<file path="src/rtl/cms_trace_fifo.sv">
// rtl/cms_trace_fifo.sv - trace packet FIFO between the monitor stream and the DMA stream
//
// First-word-fall-through FIFO for the monitor's trace packets. Each entry stores
// {tlast, tdata}. It reports the current fill level and a high-water mark.
//
// Optional feature macro: CMS_TRACE_FIFO_DROP_ON_FULL_EN
//   With the macro, the input never stalls. Packets offered while the FIFO is full,
//   or during a flush, are counted in drop_count. The next stored packet is then
//   marked with tlast=1.
//   Without the macro, the input back-pressures through S_AXIS_tready and
//   drop_count is 0.
//
// Ports:
//   clk, rst_n            clock, asynchronous active-low reset
//   flush                 synchronous clear of contents (high_water and drop_count kept)
//   S_AXIS_t*             input stream from the monitor (tdata = {pc, instr})
//   M_AXIS_t*             output stream to the DMA/host port
//   level                 current entry count, 0..DEPTH
//   high_water            maximum level since reset
//   drop_count            discarded packets (optional feature only)

module cms_trace_fifo #(
  parameter int DATA_WIDTH = 96,
  parameter int DEPTH = 16,
  localparam int ADDR_W = $clog2(DEPTH)
) (
  input  logic                  clk,
  input  logic                  rst_n,
  input  logic                  flush,
  input  logic                  S_AXIS_tvalid,
  output logic                  S_AXIS_tready,
  input  logic [DATA_WIDTH-1:0] S_AXIS_tdata,
  input  logic                  S_AXIS_tlast,
  output logic                  M_AXIS_tvalid,
  input  logic                  M_AXIS_tready,
  output logic [DATA_WIDTH-1:0] M_AXIS_tdata,
  output logic                  M_AXIS_tlast,
  output logic [ADDR_W:0]       level,
  output logic [ADDR_W:0]       high_water,
  output logic [31:0]           drop_count
);

  localparam logic [ADDR_W:0] PTR_ONE = {{ADDR_W{1'b0}}, 1'b1};

  logic [DATA_WIDTH:0] mem [DEPTH];
  logic [DATA_WIDTH:0] head;
  logic [ADDR_W:0]     wr_ptr_q, wr_ptr_d;
  logic [ADDR_W:0]     rd_ptr_q, rd_ptr_d;
  logic [ADDR_W:0]     high_water_q, high_water_d;
  logic [ADDR_W:0]     level_d;
  logic                empty, full, push, pop, wr_tlast;

  // The extra pointer MSB separates full from empty when the index bits match.
  assign empty = (wr_ptr_q == rd_ptr_q);
  assign full  = (wr_ptr_q[ADDR_W] != rd_ptr_q[ADDR_W]) &&
                 (wr_ptr_q[ADDR_W-1:0] == rd_ptr_q[ADDR_W-1:0]);

  // flush wins over an offered packet, so a packet offered during a flush is never stored.
  assign push = S_AXIS_tvalid & ~full & ~flush;
  assign pop  = M_AXIS_tvalid & M_AXIS_tready;

`ifdef CMS_TRACE_FIFO_DROP_ON_FULL_EN
  logic [31:0] drop_count_q, drop_count_d;
  logic        drop_pending_q, drop_pending_d;
  logic        drop;

  assign S_AXIS_tready = 1'b1;
  assign drop          = S_AXIS_tvalid & (full | flush);
  // The first stored packet after a gap closes the packet, so software sees a boundary.
  assign wr_tlast      = S_AXIS_tlast | drop_pending_q;
  assign drop_count    = drop_count_q;

  always_comb begin
    drop_count_d   = drop_count_q;
    drop_pending_d = drop_pending_q;
    if (drop) begin
      drop_pending_d = 1'b1;
      if (drop_count_q != 32'hFFFF_FFFF) begin
        drop_count_d = drop_count_q + 32'd1;
      end
    end else if (push) begin
      drop_pending_d = 1'b0;
    end
  end

  always_ff @(posedge clk or negedge rst_n) begin
    if (!rst_n) begin
      drop_count_q   <= 32'd0;
      drop_pending_q <= 1'b0;
    end else begin
      drop_count_q   <= drop_count_d;
      drop_pending_q <= drop_pending_d;
    end
  end
`else
  // full is computed from registered pointers only. A pop never opens a slot in the same cycle.
  assign S_AXIS_tready = ~full;
  assign wr_tlast      = S_AXIS_tlast;
  assign drop_count    = 32'd0;
`endif

  always_comb begin
    wr_ptr_d = wr_ptr_q;
    rd_ptr_d = rd_ptr_q;
    if (flush) begin
      wr_ptr_d = '0;
      rd_ptr_d = '0;
    end else begin
      if (push) wr_ptr_d = wr_ptr_q + PTR_ONE;
      if (pop)  rd_ptr_d = rd_ptr_q + PTR_ONE;
    end
    level_d      = wr_ptr_d - rd_ptr_d;
    // level never exceeds DEPTH, so high_water also saturates at DEPTH.
    high_water_d = (level_d > high_water_q) ? level_d : high_water_q;
  end

  always_ff @(posedge clk or negedge rst_n) begin
    if (!rst_n) begin
      wr_ptr_q     <= '0;
      rd_ptr_q     <= '0;
      high_water_q <= '0;
    end else begin
      wr_ptr_q     <= wr_ptr_d;
      rd_ptr_q     <= rd_ptr_d;
      high_water_q <= high_water_d;
    end
  end

  // The storage array has no reset. Its contents are only visible through the gated head below.
  always_ff @(posedge clk) begin
    if (push) mem[wr_ptr_q[ADDR_W-1:0]] <= {wr_tlast, S_AXIS_tdata};
  end

  assign head          = mem[rd_ptr_q[ADDR_W-1:0]];
  assign M_AXIS_tvalid = ~empty;
  // Zero the head while empty so the outputs have defined values out of reset.
  assign M_AXIS_tdata  = empty ? '0 : head[DATA_WIDTH-1:0];
  assign M_AXIS_tlast  = empty ? 1'b0 : head[DATA_WIDTH];
  assign level         = wr_ptr_q - rd_ptr_q;
  assign high_water    = high_water_q;

endmodule
</file>
<file path="config.mk">
export PLATFORM = asap7
export DESIGN_NAME = cms_trace_fifo
export DESIGN_NICKNAME = d
export VERILOG_FILES = /design/src/rtl/cms_trace_fifo.sv
export SDC_FILE = /design/constraint.sdc
export NUM_CORES = 1
export LEC_CHECK = 0
export BUFFER_PORTS_ARGS = -buffer_cell BUFx2_ASAP7_75t_R
export CAP_MARGIN = 20
export CORE_UTILIZATION = 35
export CORNER = BC
export CTS_CLUSTER_DIAMETER = 50
export DETAILED_ROUTE_END_ITERATION = 10
export HOLD_SLACK_MARGIN = 8.0
export PLACE_DENSITY_LB_ADDON = 0.1
export SLEW_MARGIN = 10
export SYNTH_ARGS = -nofsm -noshare
export SYNTH_HDL_FRONTEND = slang
export SYNTH_SLANG_ARGS = --single-unit
</file>
<file path="constraint.sdc">
# times in ps, capacitances in fF
create_clock -name clk -period 510 [get_ports clk]
set_input_delay 51 -clock clk [delete_from_list [all_inputs] [get_ports clk]]
set_output_delay 51 -clock clk [all_outputs]
set_load 3 [all_outputs]
</file>
-- After elaboration in Yosys (flattened, before gate mapping)
Memories as Yosys holds them, arrays and structs flattened.
Index checks and enable logic that the tools add are counted.
- register bits: 15
- bits of input ports: 102
- memories: 1
- bits in writable memories: 1552
- memory list (name ; words ; width ; read ports ; clocked after memory_dff ; write ports ; RTL line ; RTL):
    mem ; 16 ; 97 ; 1 ; 0 ; 1 ; 45 ; logic [DATA_WIDTH:0] mem [DEPTH];
- order comparisons: 1
- equality and inequality tests: 3
- muxes and demuxes: 8
- bitwise operators: 6
- add/subtract/negate cells: 4
- reductions and logical operators: 1
- operators with widths (kind ; number):
    2-to-1 mux 96 bit ; 1
    2-to-1 mux 5 bit ; 4
    adder 5 x 1 -> 5 bit (second input constant) ; 2
    subtractor 5 bit ; 2
    equality test 5 bit ; 1
    greater-than comparator 5 bit ; 1
    equality test 4 bit ; 1
    AND 1 bit ; 3
    2-to-1 mux 1 bit ; 3
    inverter 1 bit ; 3
    logical AND 1 bit ; 1
    inequality test 1 bit ; 1

-- Longest topological paths before layout
Gate-level depths: netlist (run 1).
- depth after elaboration: 9
- gate-level depth with buffers: 16
- depth with buffers taken out: 14

-- Worst setup path after synthesis (run 1)
OpenSTA, ideal clock, no wires.
- path kind: reg2reg
- start point: reg rd_ptr_q[2]
- end point: reg high_water_q[0], in the netlist high_water[0]
- clock period less this slack: 367.7 ps
- data arrival time: 352.4 ps
- slack: 142.3 ps
- stages on the path, launching flop included: 17
- required time: 494.7 ps
- path through: DFFASRHQNx1 > BUFx4f > XNOR2x1 > AND5x2 > INVx2 > BUFx6f > AO21x1 > AND4x1 > INVx1 > FAx1 > INVx1 > OA21x2 > AO22x1 > MAJx2 > AOI22x1 > AO21x2 > AOI21x1
- word-level cells in the longest chain between the ends: 9
- ends and longest elaborated chain (what ; RTL line ; RTL):
    start, declared ; 48 ; logic [ADDR_W:0] rd_ptr_q, rd_ptr_d;
    start signal, assigned ; 124 ; rd_ptr_q <= rd_ptr_d;
    equality test 4 bit ; 56 ; (wr_ptr_q[ADDR_W-1:0] == rd_ptr_q[ADDR_W-1:0]);
    logical AND 1 bit ; 55 ; assign full = (wr_ptr_q[ADDR_W] != rd_ptr_q[ADDR_W]) &&
    inverter 1 bit ; 59 ; assign push = S_AXIS_tvalid & ~full & ~flush;
    AND 1 bit (2 in series) ; 59 ;
    2-to-1 mux 5 bit ; 109 ; if (push) wr_ptr_d = wr_ptr_q + PTR_ONE;
    2-to-1 mux 5 bit ; 105 ; if (flush) begin
    subtractor 5 bit * ; 112 ; level_d = wr_ptr_d - rd_ptr_d;
    greater-than comparator 5 bit ; 114 ; high_water_d = (level_d > high_water_q) ? level_d : high_water_q;
    end signal, assigned ; 125 ; high_water_q <= high_water_d;
    end, declared ; 49 ; logic [ADDR_W:0] high_water_q, high_water_d;
Every way passes the cells marked *; elsewhere a longest branch is shown, timed or not.
A chain may end at the register's enable or synchronous reset.

-- Worst setup path in the final report (run 1)
- start point: reg rd_ptr_q[0]
- end point: out M_AXIS_tdata[65]
- word-level cells in the longest chain between the ends: 2
- ends and longest elaborated chain (what ; RTL line ; RTL):
    memory read (16 x 97 bit) or equality test 5 bit (tied branches) ; -- ;
    2-to-1 mux 96 bit * ; 137 ; assign M_AXIS_tdata = empty ? '0 : head[DATA_WIDTH-1:0];
    end, declared ; 36 ; output logic [DATA_WIDTH-1:0] M_AXIS_tdata,
Marks and branches as above.

==> impl_metrics.csv, run 1 <==
group,metric,value,unit
status,status,"completed",
pwr,p_leak,740,nW
route,totalWireLength,27.2,mm
clocking,cts_root_buf,"BUFx16f",
place,place_ws,91.3,ps
finish,nNetsFinal,8596,
sta,finalMaxSlewViolations,0,
die,io_pins,243,
finish,diodes,0,
sta,setup_violations,0,
place,port_buffers,210,
setup_path,critPathSlowestCell,"OA211x2",
route,m3_length,12.9,mm
clocking,cts_made_buffers,89,
sta,tns,0,ps
clocking,clock_latency,89,ps
die,die_area,0.00323,sq mm
setup_path,worstPathMaxFanout,112,
finish,final_cell_mix,"1,941 x AO21x1, 1,552 x DFFHQNx1, 1,458 x NOR2x1, 660 x BUFx2, 578 x OA211x2",
clocking,clockBufferDepth,3,
route,top_layer,"M5",
global_routing,grt_max_degree,120,
sta,worstMarginPinSlew,297,ps
sta,layout_setup_ws,0.803,ps
yosys,synthDistinctLibCells,39,
setup_path,start_kind,"flop",
setup_path,required,459,ps
sta,fin_crit_sh,99.8,%
global_routing,grt_pass1_vias,64100,
yosys,syn_area,0.00105,sq mm
run,cap_violations,0,
pwr,p_per_area,12500,mW/mm^2
setup_path,rr_worst_depth,14,
route,num_vias,71700,
route,first_pass_iters,5,
setup_path,cp_data_arrival_time,458,ps
route,dr.first_iter.drc_count,1378,
sta,rsz0062_at_grt,"no",
place,gp_congestion,0.541,
sta,slew_headroom,7.23,%
die,fp.dieH,56.9,um
clocking,clkTransAtPathRegs,17,ps
clocking,clock_sinks,1567,
clocking,cts_tree,"built",
finish,mostFrequentLayoutCell,"AO21x1",
global_routing,overflow,0,
pwr,peakVddDrop,5.36,mV
die,fp-row-count,202,
place,dp_hpwl,15.2,mm
worst_hold_path,min_path_type,"in -> reg",
yosys,ys_warn_count,1,
finish,drive_above_1_share,27.0,%
setup_path,cp-end-kind,"output port",
worst_hold_path,hold-path-cell-count,5,
yosys,synthCells,8338,
route,drcViolationCount,0,
finish,syn_to_final_growth,7.83,%
route,ant_nets,0,
yosys,synth-seq-area-share,43.5,%
yosys,yosys.area.top_type_share,43.0,%
route,wl_m2,12.5,mm
yosys,avgSynthCellArea,0.126,sq um
global_routing,grt_util_all_layers,9.82,%
setup_path,cp_cell_sequence,"BUFx6f -> BUFx6f -> OA211x2 -> OR3x1 -> OA211x2 -> OA21x2 -> BUFx2",
sta,period_minus_slack,509,ps
route,wl_per_cell,2.97,um
die,core_area,0.00299,sq mm
setup_path,path_buf_inv,3,
route,viasPerCell,7.82,
setup_path,slowest_delay,63,ps
yosys,synth_area_leaders,"DFFHQNx1 43%, AO21x1 16%, NOR2x1 12%",
yosys,yosys.area.top_type,"DFFHQNx1",
sta,fin_skew,12.5,ps
die,die_w,56.9,um
route,m4_length,1.39,mm
clocking,h-tree-depth,3,
setup_path,crit_cells,7,
global_routing,grt_pass1_wl,39.5,mm
sta,fmax,1960,MHz
die,start_util,35.2,%
setup_path,criticalPathCategory,"reg -> out",
sta,hold_viol_final,0,
setup_path,path_delay_family,"compound AO/OA/AOI/OAI gates",
yosys,ys_seq_elements,1567,
## worst min-delay path, cell delays in order
cell    delay, ps
BUFx2          10
BUFx2          12
BUFx2          12
BUFx2          23
AO21x1         21
## area by class of cell
type / count / area, sq um
clock buffers: 143 / 50.6
clock inverters: 20 / 2.14
fillers: 14500 / 1850
inverters: 413 / 18.3
multi-input cells: 5543 / 518
flip-flops and latches: 1567 / 458
well taps: 608 / 17.7
tie cells: 47 / 2.06
repair buffers: 830 / 68.5
## metrics by stage
stage                     std cells  total power, mW  hold WS, ps  utilization (%)  cell area (sq um)
after detailed placement       8570             9.44         42.9             35.1               1050
after floorplan                8383             8.98         34.1                -               1060
final                          9171             14.2         30.7             38.0               1140
after global routing           9171             14.6         20.5             38.0               1140
after CTS                      9166             14.2         8.23             38.0               1130
after global placement         8570             9.44         42.8             35.1               1050
## sequential cells by signal, indices dropped and copies added, names as in the netlist
register	cells
mem	1552
wr_ptr_q	5
high_water	5
rd_ptr_q	5
## power breakdown
group          switching [mW]  internal, mW  total, mW
logic                    1.48          1.84       3.31
registers               0.462          5.62       6.08
clock network            1.78          2.99       4.77
total                    3.72          10.4       14.2
## cells by family after synthesis
family	share of synthesized area [%]
AND/OR/NAND/NOR	20.7
buffers and inverters	7.41
XOR/XNOR	0.235
other	0.00831
adder cells (fa/ha/maj)	0.145
AO/OA/AOI/OAI	28.0
flip-flops	43.5
## what timing repair did
action,in CTS,in global routing
pin swaps,0,8
setup buffers,0,3
endpoints found under the hold margin,1578,0
gates resized for setup,1,0
hold buffers,433,0
setup endpoints to repair,1,8
## layer usage
| metal | GRT usage, % | vias to the layer above |
|---|---|---|
| M7 | 0 | - |
| M6 | 0 | 0 |
| M5 | 1.20 | 0 |
| M4 | 1.29 | 290 |
| M3 | 20.0 | 2542 |
| M2 | 25.1 | 41000 |
| M1 | - | 27900 |
## synth_stat cells, drive strengths merged
master	n
AO21	1942
OA21	199
AOI22	1
AND5	2
OR3	105
BUF	813
OR2	5
AND4	7
OA211	578
NAND2	391
AOI21	7
AND3	16
TIEHI	1
FA	3
INV	413
XOR2	3
OA31	1
OAI21	295
DFFASRHQN	15
MAJ	7
AO22	1
XNOR2	12
NOR2	1465
AND2	493
AOI211	6
DFFHQN	1552
AO221	1
TIELO	1
OR4	3
## worst paths after layout
| kind | start | end | slack [ps] |
|---|---|---|---|
| max | rd_ptr_q[0]$_DFF_PN0_ | M_AXIS_tdata[65] | 0.8 |
| max in group asynchronous | rst_n | rd_ptr_q[0]$_DFF_PN0_ | 458 |
| max reg2reg | rd_ptr_q[2]$_DFF_PN0_ | high_water[0]$_DFFE_PN0N_ | 103 |
| min reg2reg | high_water[2]$_DFFE_PN0N_ | high_water[2]$_DFFE_PN0N_ | 43 |
| min | S_AXIS_tdata[79] | mem[12][79]$_DFFE_PP_ | 31 |
| min in group asynchronous | rst_n | wr_ptr_q[3]$_DFF_PN0_ | 32 |
(Power assumes the default switching activity.)
==> run 2: changes to the inputs <==
--- a/config.mk
+++ b/config.mk
@@ -7,13 +7,12 @@
 export LEC_CHECK = 0
 export BUFFER_PORTS_ARGS = -buffer_cell BUFx2_ASAP7_75t_R
 export CAP_MARGIN = 20
-export CORE_UTILIZATION = 35
+export CORE_UTILIZATION = 33
 export CORNER = BC
 export CTS_CLUSTER_DIAMETER = 50
 export DETAILED_ROUTE_END_ITERATION = 10
 export HOLD_SLACK_MARGIN = 8.0
 export PLACE_DENSITY_LB_ADDON = 0.1
-export SLEW_MARGIN = 10
 export SYNTH_ARGS = -nofsm -noshare
 export SYNTH_HDL_FRONTEND = slang
 export SYNTH_SLANG_ARGS = --single-unit
==> run 2 against run 1 <==
Net effect: design area up 0.47%; largest cell class unchanged; sequential power about the same; critical path depth up 3; non-clock buffer count up 69.
==> impl_metrics.csv, run 2 (synthesis gave the netlist of run 1 again) <==
group,metric,value,unit
sta,fmax,2060,MHz
sta,fin_skew,12.2,ps
run,cap_violations,0,
pwr,p_leak,744,nW
finish,mostFrequentLayoutCell,"AO21x1",
sta,worstMarginPinSlew,232,ps
setup_path,required,459,ps
setup_path,worstPathMaxFanout,82,
finish,final_cell_mix,"1,941 x AO21x1, 1,552 x DFFHQNx1, 1,458 x NOR2x1, 725 x BUFx2, 578 x OA211x2",
setup_path,start_kind,"flop",
sta,slew_headroom,27.4,%
clocking,h-tree-depth,3,
status,status,"completed",
clocking,clock_sinks,1567,
route,wl_m2,12.6,mm
route,viasPerCell,7.77,
sta,setup_violations,0,
route,num_vias,71900,
sta,fin_crit_sh,95.2,%
pwr,sequentialPowerShare,43.3,%
finish,diodes,0,
pwr,p_comb_share,23.6,%
place,gp_congestion,0.543,
pwr,clock_power_share,33.1,%
pwr,p_per_area,12300,mW/mm^2
finish,largest_reg_flops,1552,
sta,hold_viol_final,0,
die,fp.dieH,58.5,um
global_routing,grt_max_degree,195,
finish,post-route-util,36.0,%
setup_path,cp_data_arrival_time,435,ps
route,m3_length,13.1,mm
clocking,cts_made_buffers,93,
die,fp-row-count,208,
pwr,p_sw,3.71,mW
worst_hold_path,min_path_type,"in -> reg",
clocking,cts_tree,"built",
global_routing,overflow,0,
place,dp_hpwl,15.1,mm
finish,syn_to_final_growth,8.34,%
route,first_pass_iters,6,
place,place_ws,89.5,ps
pwr,p_int,10.3,mW
finish,drive_above_1_share,27.6,%
global_routing,grt_pass1_vias,64900,
sta,layout_setup_ws,24.3,ps
global_routing,grt_util_all_layers,9.34,%
pwr,switching_share,26.4,%
clocking,cts_root_buf,"BUFx16f",
sta,period_minus_slack,486,ps
setup_path,criticalPathCategory,"reg -> out",
route,totalWireLength,27.6,mm
setup_path,cp-end-kind,"output port",
pwr,peakVddDrop,4.67,mV
die,start_util,33.2,%
place,port_buffers,210,
route,top_layer,"M7",
place,placed_cell_area,0.00105,sq mm
global_routing,grt_pass1_wl,39.8,mm
finish,final_area,0.00114,sq mm
route,drcViolationCount,0,
route,dr.first_iter.drc_count,1369,
clocking,clkTransAtPathRegs,17,ps
die,io_pins,243,
route,ant_nets,0,
sta,finalMaxSlewViolations,0,
die,die_area,0.00342,sq mm
route,wl_per_cell,2.98,um
route,m4_length,1.31,mm
finish,nFillCells,15100,
clocking,clock_latency,98,ps
clocking,clockBufferDepth,4,
die,core_area,0.00317,sq mm
finish,nNetsFinal,8669,
die,die_w,58.5,um
## run 2: what timing repair did
| item | 4_1_cts | 5_1_grt |
|---|---|---|
| pin swaps | 0 | 34 |
| hold buffers | 501 | 0 |
| gates cloned | 0 | 1 |
| setup endpoints to repair | 75 | 85 |
| endpoints found under the hold margin | 1580 | 0 |
| gates resized for setup | 8 | 23 |
| setup buffers | 0 | 5 |
## run 2: path summary, 6_finish.rpt
kind | end | start | slack [ps] | cells after the start
min in group asynchronous | high_water[1]$_DFFE_PN0N_ | rst_n | 32 | 7
hold reg to reg | high_water[0]$_DFFE_PN0N_ | high_water[0]$_DFFE_PN0N_ | 44 | 1
max in group asynchronous | wr_ptr_q[4]$_DFF_PN0_ | rst_n | 455 | 7
hold / removal | rd_ptr_q[3]$_DFF_PN0_ | flush | 29 | 6
setup / recovery | M_AXIS_tdata[66] | rd_ptr_q[0]$_DFF_PN0_ | 24 | 10
setup reg to reg | high_water[3]$_DFFE_PN0N_ | wr_ptr_q[3]$_DFF_PN0_ | 116 | 15
## run 2: through the flow
step                      power, mW  hold WS [ps]  instances  TNS (ps)
after floorplan                8.98          34.1       8383         0
after global placement         9.44          43.6       8587         0
after detailed placement       9.44          43.9       8587         0
after CTS                      14.1          8.02       9248         0
after global routing           14.5          20.3       9255     -9.43
final                          14.0          29.1       9255         0
## run 2: layer usage
layer	track usage [%]	vias to the layer above
M7	0.0482	-
M6	0.00539	4
M5	1.33	4
M4	1.27	318
M3	19.1	2406
M2	23.6	41200
M1	-	28000
## run 2: worst max-delay path: stages, from the launching register on
cell	delay (ps)
DFFASRHQNx1	56
BUFx24	31
INVx8	17
BUFx6f	17
BUFx6f	20
AO21x1	23
OA21x2	17
OAI21x1	8
OA211x2	31
OA21x2	18
BUFx2	18
## run 2: final cells by class
type	count	area (sq um)	area share, %
multi-input cells	5543	518	45.4
flip-flops and latches	1567	458	40.2
repair buffers	899	74.9	6.56
clock buffers	141	49.0	4.29
inverters	413	18.4	1.61
well taps	626	18.3	1.60
clock inverters	19	2.06	0.180
tie cells	47	2.06	0.180
## run 2: power groups by stage
| stage | registers, mW | logic [mW] | clock network (mW) |
|---|---|---|---|
| after floorplan | 6.19 | 2.78 | 0 |
| after global placement | 6.23 | 3.21 | 0 |
| after detailed placement | 6.23 | 3.21 | 0 |
| after CTS | 6.09 | 3.33 | 4.72 |
| after global routing | 6.11 | 3.49 | 4.85 |
| final | 6.08 | 3.32 | 4.65 |
==> run 3: changes to the inputs <==
--- a/config.mk
+++ b/config.mk
@@ -12,7 +12,7 @@
 export CTS_CLUSTER_DIAMETER = 50
 export DETAILED_ROUTE_END_ITERATION = 10
 export HOLD_SLACK_MARGIN = 8.0
-export PLACE_DENSITY_LB_ADDON = 0.1
+export PLACE_DENSITY = 0.55
 export SYNTH_ARGS = -nofsm -noshare
 export SYNTH_HDL_FRONTEND = slang
 export SYNTH_SLANG_ARGS = --single-unit
==> run 3 against run 2 <==
Net effect: register-to-register slack got worse by 36 ps; via count grew 0.12%; combinational power barely moved; sequential power hardly changed; critical path depth fell by 3; design area shrank 0.85%; die area stayed put; fmax down 4.2%; highest routed layer is now M5.
==> impl_metrics.csv, run 3 (synthesis gave the netlist of run 1 again) <==
group,metric,value,unit
setup_path,r2r_setup_slack,80,ps
sta,tns,0,ps
route,drcViolationCount,0,
finish,drive_above_1_share,26.8,%
clocking,cts_root_buf,"BUFx16f",
clocking,clockBufferDepth,3,
setup_path,crit_cells,7,
route,totalWireLength,26.2,mm
clocking,clock_latency,85,ps
sta,layout_setup_ws,2.89,ps
route,dr.first_iter.drc_count,1546,
setup_path,rr_worst_depth,12,
setup_path,crit-reg2reg-launch,"wr_ptr_q[0]$_DFF_PN0_",
setup_path,cp_data_arrival_time,456,ps
clocking,clkTransAtPathRegs,16,ps
pwr,peakVddDrop,4.81,mV
setup_path,critPathSlowestCell,"OA211x2",
setup_path,path_buf_inv,3,
route,wl_per_cell,2.86,um
clocking,cts_tree,"built",
setup_path,cp_cell_sequence,"BUFx10 -> BUFx12f -> OA211x2 -> OR3x1 -> OA211x2 -> OA21x2 -> BUFx2",
finish,final_area,0.00113,sq mm
place,port_buffers,210,
setup_path,start_kind,"flop",
setup_path,cp_common_cell,"OA211x2",
clocking,cts_made_buffers,86,
setup_path,worstPathMaxFanout,103,
die,fp-row-count,208,
global_routing,grt_max_degree,139,
place,placed_cells,8582,
finish,largest_reg_flops,1552,
finish,seqCellArea,458,sq um
die,fp.dieH,58.5,um
place,place_ws,78.0,ps
finish,multiInputGateArea,518,sq um
setup_path,criticalPathCategory,"reg -> out",
sta,worstMarginPinSlew,281,ps
setup_path,slowest_delay,56,ps
clocking,h-tree-depth,3,
pwr,p_per_area,12200,mW/mm^2
worst_hold_path,hold_start,"S_AXIS_tdata[65]",
global_routing,grt_pass1_wl,38.3,mm
sta,hold_viol_final,0,
pwr,p_leak,734,nW
setup_path,worstSetupStartpoint,"rd_ptr_q[0]$_DFF_PN0_",
die,die_w,58.5,um
finish,syn_to_final_growth,7.42,%
finish,final_cell_mix,"1,941 x AO21x1, 1,552 x DFFHQNx1, 1,458 x NOR2x1, 642 x BUFx2, 578 x OA211x2",
route,ant_nets,0,
clocking,clock_sinks,1567,
setup_path,required,459,ps
pwr,total_power,13.8,mW
global_routing,grt_util_all_layers,8.88,%
setup_path,r2r_end,"high_water[1]$_DFFE_PN0N_",
setup_path,path_delay_family,"compound AO/OA/AOI/OAI gates",
place,gp_congestion,0.547,
finish,diodes,0,
route,num_vias,72000,
status,status,"completed",
die,die_area,0.00342,sq mm
sta,finalMaxSlewViolations,0,
die,io_pins,243,
finish,nFillCells,14800,
route,viasPerCell,7.86,
place,placed_cell_area,0.00105,sq mm
run,cap_violations,0,
finish,finalNonFillerCells,9163,
worst_hold_path,hold-path-cell-count,5,
sta,period_minus_slack,507,ps
setup_path,crit_end,"M_AXIS_tdata[48]",
finish,mostFrequentLayoutCell,"AO21x1",
sta,fin_skew,12.4,ps
route,first_pass_iters,4,
setup_path,cp-end-kind,"output port",
sta,fin_crit_sh,99.4,%
sta,fmax,1970,MHz
global_routing,grt_pass1_vias,64500,
finish,nNetsFinal,8573,
global_routing,overflow,0,
die,start_util,33.2,%
place,dp_hpwl,14.8,mm
worst_hold_path,min_path_type,"in -> reg",
sta,setup_violations,0,
sta,slew_headroom,12.2,%
die,core_area,0.00317,sq mm
run 3: how the worst min path moves through the flow:
stage	to	slack, ps
final	mem[15][65]$_DFFE_PP_	27
after floorplan	high_water[0]$_DFFE_PN0N_	34
after detailed placement	high_water[2]$_DFFE_PN0N_	43
after CTS	mem[10][86]$_DFFE_PP_	8
after global placement	high_water[2]$_DFFE_PN0N_	43
after global routing	mem[15][65]$_DFFE_PP_	17
run 3: layer usage:
metal / up-vias / wire length (um) / part of all wire, % / track usage (%)
M5: 0 / 401 / 1.5 / 1.17
M6: 0 / 0 / 0 / 0
M2: 40800 / 11600 / 44 / 22.6
M4: 290 / 1810 / 6.9 / 1.40
M1: 27800 / - / - / -
M7: - / 0 / 0 / 0
M3: 3045 / 12300 / 47 / 17.9
run 3: layout make-up:
type | instances | share of cell area, %
Timing Repair Buffer | 810 | 5.93
Tap cell | 626 | 1.61
Clock inverter | 27 | 0.322
Inverter | 413 | 1.66
Tie cell | 47 | 0.182
Clock buffer | 130 | 3.99
Multi-Input combinational cell | 5543 | 45.8
Sequential cell | 1567 | 40.5
run 3: where the power goes:
part	leakage (nW)	internal (mW)	switching (mW)	total [mW]
Clock	48.6	2.68	1.78	4.45
Combinational	466	1.83	1.48	3.31
Sequential	220	5.61	0.464	6.08
Total	734	10.1	3.72	13.8
run 3: repair_timing:
action / in CTS / in global routing
setup buffers: 0 / 0
resized for setup: 4 / 16
endpoints found under the hold margin: 1578 / 0
pin swaps: 0 / 6
hold buffers: 424 / 0
endpoints found under the setup margin: 39 / 68
run 3: through the flow:
| stage | util (%) | hold WS, ps |
|---|---|---|
| 3_5_place_dp | 33.2 | 42.8 |
| 2_1_floorplan | - | 34.1 |
| 5_1_grt | 35.7 | 17.2 |
| 6_report | 35.7 | 26.6 |
| 3_3_place_gp | 33.2 | 43.3 |
| 4_1_cts | 35.7 | 8.41 |
run 3: tightest hold or removal path: stages:
cell and delay [ps]:
BUFx2 11, BUFx2 14, BUFx2 15, AND2x2 14, AO21x1 12
